<file path="config.mk">
export PLATFORM = asap7
export DESIGN_NAME = inference_sequencer
export DESIGN_NICKNAME = d
export VERILOG_FILES = /design/src/rtl/inference_sequencer.sv
export SDC_FILE = /design/constraint.sdc
export NUM_CORES = 1
export LEC_CHECK = 0
export ABC_AREA = 1
export ABC_CLOCK_PERIOD_IN_PS = 220
export BUFFER_PORTS_ARGS = -buffer_cell BUFx3_ASAP7_75t_R
export CORE_ASPECT_RATIO = 2
export CORE_UTILIZATION = 50
export CORNER = BC
export CTS_CLUSTER_DIAMETER = 50
export DETAILED_ROUTE_END_ITERATION = 8
export PLACE_DENSITY = 0.7
export SLEW_MARGIN = 40
export SYNTH_ARGS = -nofsm -noshare
export SYNTH_HDL_FRONTEND = slang
export SYNTH_SLANG_ARGS = --single-unit
</file>
<file path="constraint.sdc">
# times in ps, capacitances in fF
create_clock -name i_clk -period 220 [get_ports i_clk]
set_clock_uncertainty 10 [all_clocks]
set_input_delay 44 -clock i_clk [delete_from_list [all_inputs] [get_ports i_clk]]
set_output_delay 44 -clock i_clk [all_outputs]
set_load 3 [all_outputs]
</file>
<file path="src/rtl/inference_sequencer.sv">
// -----------------------------------------------------------------------------
// inference_sequencer
// Frame-level controller for the streaming MNIST network. It waits for a VSYNC
// rising edge, clears the datapath, lets exactly NUM_PIXELS pixels stream in,
// then waits for each downstream stage's done pulse in order. Finally it hands
// the 4-bit class to a consumer under a valid/ready handshake. Stalled stages
// (timeout), short frames and unread results (overrun) are detected.
//
// Ports
//   i_clk           system clock, rising edge
//   i_rst_n         asynchronous active-low reset
//   i_start         level: 1 = keep classifying frames, 0 = stop after current
//   i_vsync         camera frame sync, synchronous to i_clk
//   i_pix_valid     one pixel accepted by the stream block this cycle
//   i_stage_done    one-cycle done pulses from the datapath stages
//   i_class_in      class from the output layer
//   i_result_ready  consumer accepts the result
//   i_err_clr       clears o_timeout_err and o_overrun
//   o_net_clear     one-cycle clear pulse to the datapath
//   o_stream_en     pixel stream block may accept pixels
//   o_stage_active  one-hot: stage currently awaited
//   o_result        latched class
//   o_result_valid  o_result holds an unread class
//   o_busy          sequencer is not idle
//   o_timeout_err   sticky: stream or stage stalled
//   o_overrun       sticky: a class was dropped because the result was unread
// -----------------------------------------------------------------------------
module inference_sequencer #(
    parameter int NUM_STAGES = 2,
    parameter int NUM_PIXELS = 784,
    parameter int TIMEOUT    = 4096,
    parameter int CNT_W      = 16
) (
    input  logic                  i_clk,
    input  logic                  i_rst_n,
    input  logic                  i_start,
    input  logic                  i_vsync,
    input  logic                  i_pix_valid,
    input  logic [NUM_STAGES-1:0] i_stage_done,
    input  logic [3:0]            i_class_in,
    input  logic                  i_result_ready,
    input  logic                  i_err_clr,
    output logic                  o_net_clear,
    output logic                  o_stream_en,
    output logic [NUM_STAGES-1:0] o_stage_active,
    output logic [3:0]            o_result,
    output logic                  o_result_valid,
    output logic                  o_busy,
    output logic                  o_timeout_err,
    output logic                  o_overrun
);

    localparam int IDX_W = (NUM_STAGES > 1) ? $clog2(NUM_STAGES) : 1;
    localparam logic [CNT_W-1:0] LAST_PIX = CNT_W'(NUM_PIXELS - 1);
    localparam logic [CNT_W-1:0] LAST_TMO = CNT_W'(TIMEOUT - 1);
    localparam logic [IDX_W-1:0] LAST_IDX = IDX_W'(NUM_STAGES - 1);
    localparam logic [NUM_STAGES-1:0] FIRST_STAGE = NUM_STAGES'(1);

    typedef enum logic [2:0] {
        S_IDLE    = 3'd0,
        S_ARM     = 3'd1,
        S_STREAM  = 3'd2,
        S_STAGE   = 3'd3,
        S_DELIVER = 3'd4
    } state_t;

    state_t r_state;
    state_t w_state_next;

    logic                  r_vsync_q;
    logic [CNT_W-1:0]      r_pix_cnt;
    logic [CNT_W-1:0]      r_tmo_cnt;
    logic [IDX_W-1:0]      r_idx;
    logic                  r_net_clear;
    logic                  r_stream_en;
    logic [NUM_STAGES-1:0] r_stage_active;
    logic [3:0]            r_result;
    logic                  r_result_valid;
    logic                  r_busy;
    logic                  r_timeout_err;
    logic                  r_overrun;

    logic [CNT_W-1:0]      w_pix_cnt_next;
    logic [CNT_W-1:0]      w_tmo_cnt_next;
    logic [IDX_W-1:0]      w_idx_next;
    logic                  w_net_clear_next;
    logic                  w_stream_en_next;
    logic [NUM_STAGES-1:0] w_stage_active_next;
    logic [3:0]            w_result_next;
    logic                  w_result_valid_next;
    logic                  w_busy_next;
    logic                  w_timeout_err_next;
    logic                  w_overrun_next;

    logic                  w_vs_rise;
    logic                  w_pix_last;
    logic                  w_stage_hit;
    logic                  w_stage_last;
    logic                  w_abort;
    logic [IDX_W-1:0]      w_idx_inc;
    logic [NUM_STAGES-1:0] w_stage_onehot_inc;

    assign w_vs_rise    = i_vsync & ~r_vsync_q;
    assign w_pix_last   = i_pix_valid && (r_pix_cnt == LAST_PIX);
    // Only the bit of the awaited stage is looked at; early pulses are lost.
    assign w_stage_hit  = i_stage_done[r_idx];
    assign w_stage_last = (r_idx == LAST_IDX);
    assign w_idx_inc    = r_idx + 1'b1;

    // Abort only on cycles with no forward progress: any pixel or VSYNC edge
    // in STREAM, or the awaited done pulse in STAGE, restarts the idle count.
    assign w_abort = (r_tmo_cnt == LAST_TMO) &&
                     (((r_state == S_STREAM) && !i_pix_valid && !w_vs_rise) ||
                      ((r_state == S_STAGE) && !w_stage_hit));

    // One-hot code of the stage following the current one.
    generate
        for (genvar gi = 0; gi < NUM_STAGES; gi++) begin : g_onehot
            assign w_stage_onehot_inc[gi] = (w_idx_inc == IDX_W'(gi));
        end
    endgenerate

    // State register
    always_ff @(posedge i_clk or negedge i_rst_n) begin
        if (!i_rst_n) begin
            r_state <= S_IDLE;
        end else begin
            r_state <= w_state_next;
        end
    end

    // Next-state logic
    always_comb begin
        w_state_next = r_state;
        if (w_abort) begin
            w_state_next = i_start ? S_ARM : S_IDLE;
        end else begin
            case (r_state)
                S_IDLE: begin
                    if (i_start) w_state_next = S_ARM;
                end
                S_ARM: begin
                    // Nothing in flight yet, so a dropped start leaves at once.
                    if (!i_start)       w_state_next = S_IDLE;
                    else if (w_vs_rise) w_state_next = S_STREAM;
                end
                S_STREAM: begin
                    if (w_pix_last) w_state_next = S_STAGE;
                end
                S_STAGE: begin
                    if (w_stage_hit && w_stage_last) w_state_next = S_DELIVER;
                end
                S_DELIVER: begin
                    w_state_next = i_start ? S_ARM : S_IDLE;
                end
                default: w_state_next = S_IDLE;
            endcase
        end
    end

    // Output / counter next-value logic; everything is registered below.
    always_comb begin
        w_net_clear_next    = 1'b0;
        w_stream_en_next    = r_stream_en;
        w_stage_active_next = r_stage_active;
        w_pix_cnt_next      = r_pix_cnt;
        w_tmo_cnt_next      = r_tmo_cnt;
        w_idx_next          = r_idx;
        w_result_next       = r_result;
        // A reload in DELIVER overrides this clear further down.
        w_result_valid_next = r_result_valid & ~i_result_ready;
        // Error sets further down override a simultaneous clear.
        w_timeout_err_next  = r_timeout_err & ~i_err_clr;
        w_overrun_next      = r_overrun & ~i_err_clr;
        w_busy_next         = (w_state_next != S_IDLE);

        if (w_abort) begin
            w_timeout_err_next  = 1'b1;
            w_net_clear_next    = 1'b1;
            w_stream_en_next    = 1'b0;
            w_stage_active_next = '0;
            w_pix_cnt_next      = '0;
            w_tmo_cnt_next      = '0;
            w_idx_next          = '0;
        end else begin
            case (r_state)
                S_ARM: begin
                    if (i_start && w_vs_rise) begin
                        w_net_clear_next = 1'b1;
                        w_stream_en_next = 1'b1;
                        w_pix_cnt_next   = '0;
                        w_tmo_cnt_next   = '0;
                    end
                end
                S_STREAM: begin
                    if (w_pix_last) begin
                        // The last pixel beats a coincident VSYNC edge.
                        w_stream_en_next    = 1'b0;
                        w_stage_active_next = FIRST_STAGE;
                        w_idx_next          = '0;
                        w_pix_cnt_next      = '0;
                        w_tmo_cnt_next      = '0;
                    end else if (w_vs_rise) begin
                        // Short frame: restart the count on the new frame.
                        w_net_clear_next = 1'b1;
                        w_pix_cnt_next   = '0;
                        w_tmo_cnt_next   = '0;
                    end else if (i_pix_valid) begin
                        w_pix_cnt_next = r_pix_cnt + 1'b1;
                        w_tmo_cnt_next = '0;
                    end else begin
                        w_tmo_cnt_next = r_tmo_cnt + 1'b1;
                    end
                end
                S_STAGE: begin
                    if (w_stage_hit) begin
                        w_tmo_cnt_next = '0;
                        if (w_stage_last) begin
                            w_stage_active_next = '0;
                            w_idx_next          = '0;
                        end else begin
                            w_idx_next          = w_idx_inc;
                            w_stage_active_next = w_stage_onehot_inc;
                        end
                    end else begin
                        w_tmo_cnt_next = r_tmo_cnt + 1'b1;
                    end
                end
                S_DELIVER: begin
                    if (!r_result_valid || i_result_ready) begin
                        w_result_next       = i_class_in;
                        w_result_valid_next = 1'b1;
                    end else begin
                        w_overrun_next = 1'b1;
                    end
                end
                default: begin
                end
            endcase
        end
    end

    // Datapath and output registers
    always_ff @(posedge i_clk or negedge i_rst_n) begin
        if (!i_rst_n) begin
            r_vsync_q      <= 1'b0;
            r_pix_cnt      <= '0;
            r_tmo_cnt      <= '0;
            r_idx          <= '0;
            r_net_clear    <= 1'b0;
            r_stream_en    <= 1'b0;
            r_stage_active <= '0;
            r_result       <= '0;
            r_result_valid <= 1'b0;
            r_busy         <= 1'b0;
            r_timeout_err  <= 1'b0;
            r_overrun      <= 1'b0;
        end else begin
            r_vsync_q      <= i_vsync;
            r_pix_cnt      <= w_pix_cnt_next;
            r_tmo_cnt      <= w_tmo_cnt_next;
            r_idx          <= w_idx_next;
            r_net_clear    <= w_net_clear_next;
            r_stream_en    <= w_stream_en_next;
            r_stage_active <= w_stage_active_next;
            r_result       <= w_result_next;
            r_result_valid <= w_result_valid_next;
            r_busy         <= w_busy_next;
            r_timeout_err  <= w_timeout_err_next;
            r_overrun      <= w_overrun_next;
        end
    end

    assign o_net_clear    = r_net_clear;
    assign o_stream_en    = r_stream_en;
    assign o_stage_active = r_stage_active;
    assign o_result       = r_result;
    assign o_result_valid = r_result_valid;
    assign o_busy         = r_busy;
    assign o_timeout_err  = r_timeout_err;
    assign o_overrun      = r_overrun;

endmodule

</file>
==> run_results.csv <==
group,metric,value,unit
floorplan,die-area,145,um2
worst_setup_path,startpoint_type,"flop",
sta,rsz0062_at_grt,"true",
synthesis,yosysTopAreaCell,"DFFASRHQNx1",
worst_setup_path,cp.arrival,242,ps
worst_setup_path,worst_path_dominant_cell_family,"flip-flops",
sta,relSlewSlack,0.591,
route,post-route-drc-count,0,
sta,fin_ws,-0.822,ps
cts,insertion_delay,44,ps
worst_setup_path,cpPeakStageDelay,54,ps
finish,instances_no_fill,630,
synthesis,yosysTopAreaCellShare,0.367,
worst_setup_path,regToRegStartpoint,"r_state[1]$_DFF_PN0_",
pwr,ir_drop,5.26,mV
grt,track_usage,0.0840,
route,detail-route-antenna-nets,0,
synthesis,ys.flop_type,"DFFASRHQNx1",
floorplan,die_x,9.04,um
finish,final_common_cell,"BUFx3",
grt,grt_overflow,0,
route,drtIter0Drc,21,
cts,path_clk_slew,22,ps
pwr,p_leak,41.3,nW
finish,area_delta_synth_final,34.3,%
placed_design,gp_congestion,0.572,
status,status,"finished with violations",
worst_setup_path,cp-end-kind,"flop",
finish,utilization,0.694,
synthesis,synth.ff_latch_count,48,
finish,diodes,0,
synthesis,syn_area,49.5,um2
sta,min_period,221,ps
grt,grt_pass1_vias,3460,
synthesis,yosysUniqueCellTypes,31,
cts,cts_root_buf,"BUFx4",
worst_setup_path,path_max_fanout,6,
placed_design,place_inst,590,
floorplan,initial_core_util,0.516,
sta,hold_viol_final,3,
sta,worst_slew_pin_slew,131,ps
floorplan,rows,51,
finish,nets,540,
worst_setup_path,r2r_end,"r_pix_cnt[9]$_DFFE_PN0P_",
cts,max-clock-path-buffers,2,
worst_setup_path,critical_path.cell_chain,"INVx4 > BUFx6f > NAND3x2 > NOR2x2 > NOR2x2 > OAI21x1 > OAI21x1 > BUFx6f > NAND2x2 > OAI21x1",
status,violations,"negative hold slack, negative setup slack",
route,routed-via-count,3437,
floorplan,die_h,16.1,um
placed_design,numPortBuffers,24,
route,drt_wl_total,951,um
worst_setup_path,reg2reg_slack,-0.8,ps
sta,setup_viol,5,
floorplan,num_io_pins,25,
cts,cts_made_buffers,5,
route,first_pass_iters,3,
sta,holdWs,-4.72,ps
route,avgRoutedWirePerCell,1.51,um
grt,grt_pass1_wl,1530,um
worst_setup_path,crit_type,"reg -> reg",
finish,nFillCells,531,
run,drv_cap,0,
worst_setup_path,worst-path-buf-inv,3,
worst_setup_path,cp_slowest_cell,"DFFASRHQNx1",
sta,period_share,1.00,
hold_path,hold_class,"in -> async",
cts,htreeDepth,2,
sta,drv_slew,0,
synthesis,seq_area_frac_synth,0.367,
cts,cts_tree,"built",
sta,max_freq,4.53,GHz
placed_design,dpl.hpwl,750,um
route,routed_via_density,5.46,
grt,grt_max_degree,49,
pwr,p_total,1.32,mW
synthesis,synthCells,363,
synthesis,async_reset_ff_frac,1.00,
synthesis,synthTopCellsByArea,"DFFASRHQNx1 37%, OAI21x1 9.7%, NAND2x1 9.2%",
synthesis,postSynthAreaPerCell,0.136,um2
floorplan,core_area,95.9,um2
finish,drive_gt1_frac,0.405,
finish,layout_common_cells,"100 x BUFx3, 49 x INVx1, 48 x DFFASRHQNx1, 48 x TIEHIx1, 41 x OAI21x1",
worst_setup_path,crit_top_cell,"OAI21x1",
worst_setup_path,r2r_cells,10,
cts,cts.sinks,48,
pwr,p_per_area,19900,nW/um2
worst_setup_path,cp.required,242,ps
synthesis,ys_warn_count,1,
-- registers in the layout (all words and copies together) (netlist names), 3 cells and up --
signal	cells
o_result	4
r_pix_cnt	16
r_state	3
r_tmo_cnt	16
-- cells in the mapped netlist (5+ instances only) --
library cell  number
OAI21x1           41
XOR2x2            17
DFFASRHQNx1       48
AO21x1            10
NOR2x2            10
INVx1             50
NAND2x2           18
NOR3x1             5
NOR2x1            40
AND3x1            12
AND2x2            14
NAND2x1           52
NAND3x1            7
AOI21x1            9
-- worst max-delay path by stage --
stage                             start                        end  slack, ps  depth (start not counted)
6_report           r_state[1]$_DFF_PN0_   r_pix_cnt[9]$_DFFE_PN0P_       -0.8                         10
3_3_place_gp       r_state[0]$_DFF_PN0_  r_tmo_cnt[14]$_DFFE_PN0P_         -1                         10
5_1_grt               r_idx$_DFFE_PN0P_  r_pix_cnt[10]$_DFFE_PN0P_         -6                         11
4_1_cts        r_tmo_cnt[1]$_DFFE_PN0P_   r_pix_cnt[9]$_DFFE_PN0P_        0.7                         11
2_1_floorplan  r_tmo_cnt[0]$_DFFE_PN0P_   r_pix_cnt[0]$_DFFE_PN0P_        -24                          9
3_5_place_dp       r_state[2]$_DFF_PN0_   r_pix_cnt[9]$_DFFE_PN0P_         -4                         10
-- routing by layer --
metal,global-route usage,up-vias,routed length (um)
M1,-,1415,-
M2,0.132,1891,258
M3,0.224,106,624
M4,0.0123,25,35
M5,0.0264,0,33
M6,0,0,0
M7,0,-,0
-- final cells by class --
class	count	area (um2)	area share
clock buffers	7	0.977	0.0147
flip-flops and latches	48	18.2	0.273
clock inverters	1	0.102	0.00153
multi-input cells	254	29.1	0.438
tie cells	48	2.10	0.0315
inverters	55	2.57	0.0386
repair buffers	115	10.5	0.158
well taps	102	2.97	0.0447
-- through the flow --
step,TNS [ps],area [um2],setup WS (ps)
6_report,-3.05,66.6,-0.822
5_1_grt,-85.5,66.6,-5.78
4_1_cts,0,63.9,0.651
3_5_place_dp,-50.1,61.9,-3.95
3_3_place_gp,-4.62,61.9,-0.997
2_1_floorplan,-530,52.2,-23.5
-- kinds of logic after synthesis --
family                 count (synthesis)  share of synthesized area
other                                  1                   0.000883
AND/OR/NAND/NOR                      167                      0.352
XOR/XNOR                              19                     0.0615
AO/OA/AOI/OAI                         67                      0.153
buffers and inverters                 61                     0.0659
flip-flops                            48                      0.367
-- power by group --
group	internal [mW]	switching (mW)	leakage (nW)
clock	0.120	0.116	0.919
sequential	0.285	0.0338	5.00
combinational	0.337	0.430	35.3
total	0.742	0.580	41.3
-- repair_timing --
| action | in CTS | in global routing |
|---|---|---|
| resized for setup | 0 | 18 |
| hold buffers | 6 | 0 |
| endpoints found under the setup margin | 33 | 33 |
| setup buffers | 5 | 19 |
| gates cloned | 0 | 3 |
| pin swaps | 1 | 35 |
| hold endpoints to repair | 5 | 0 |
Note: power is estimated with default switching activity, not from simulation.
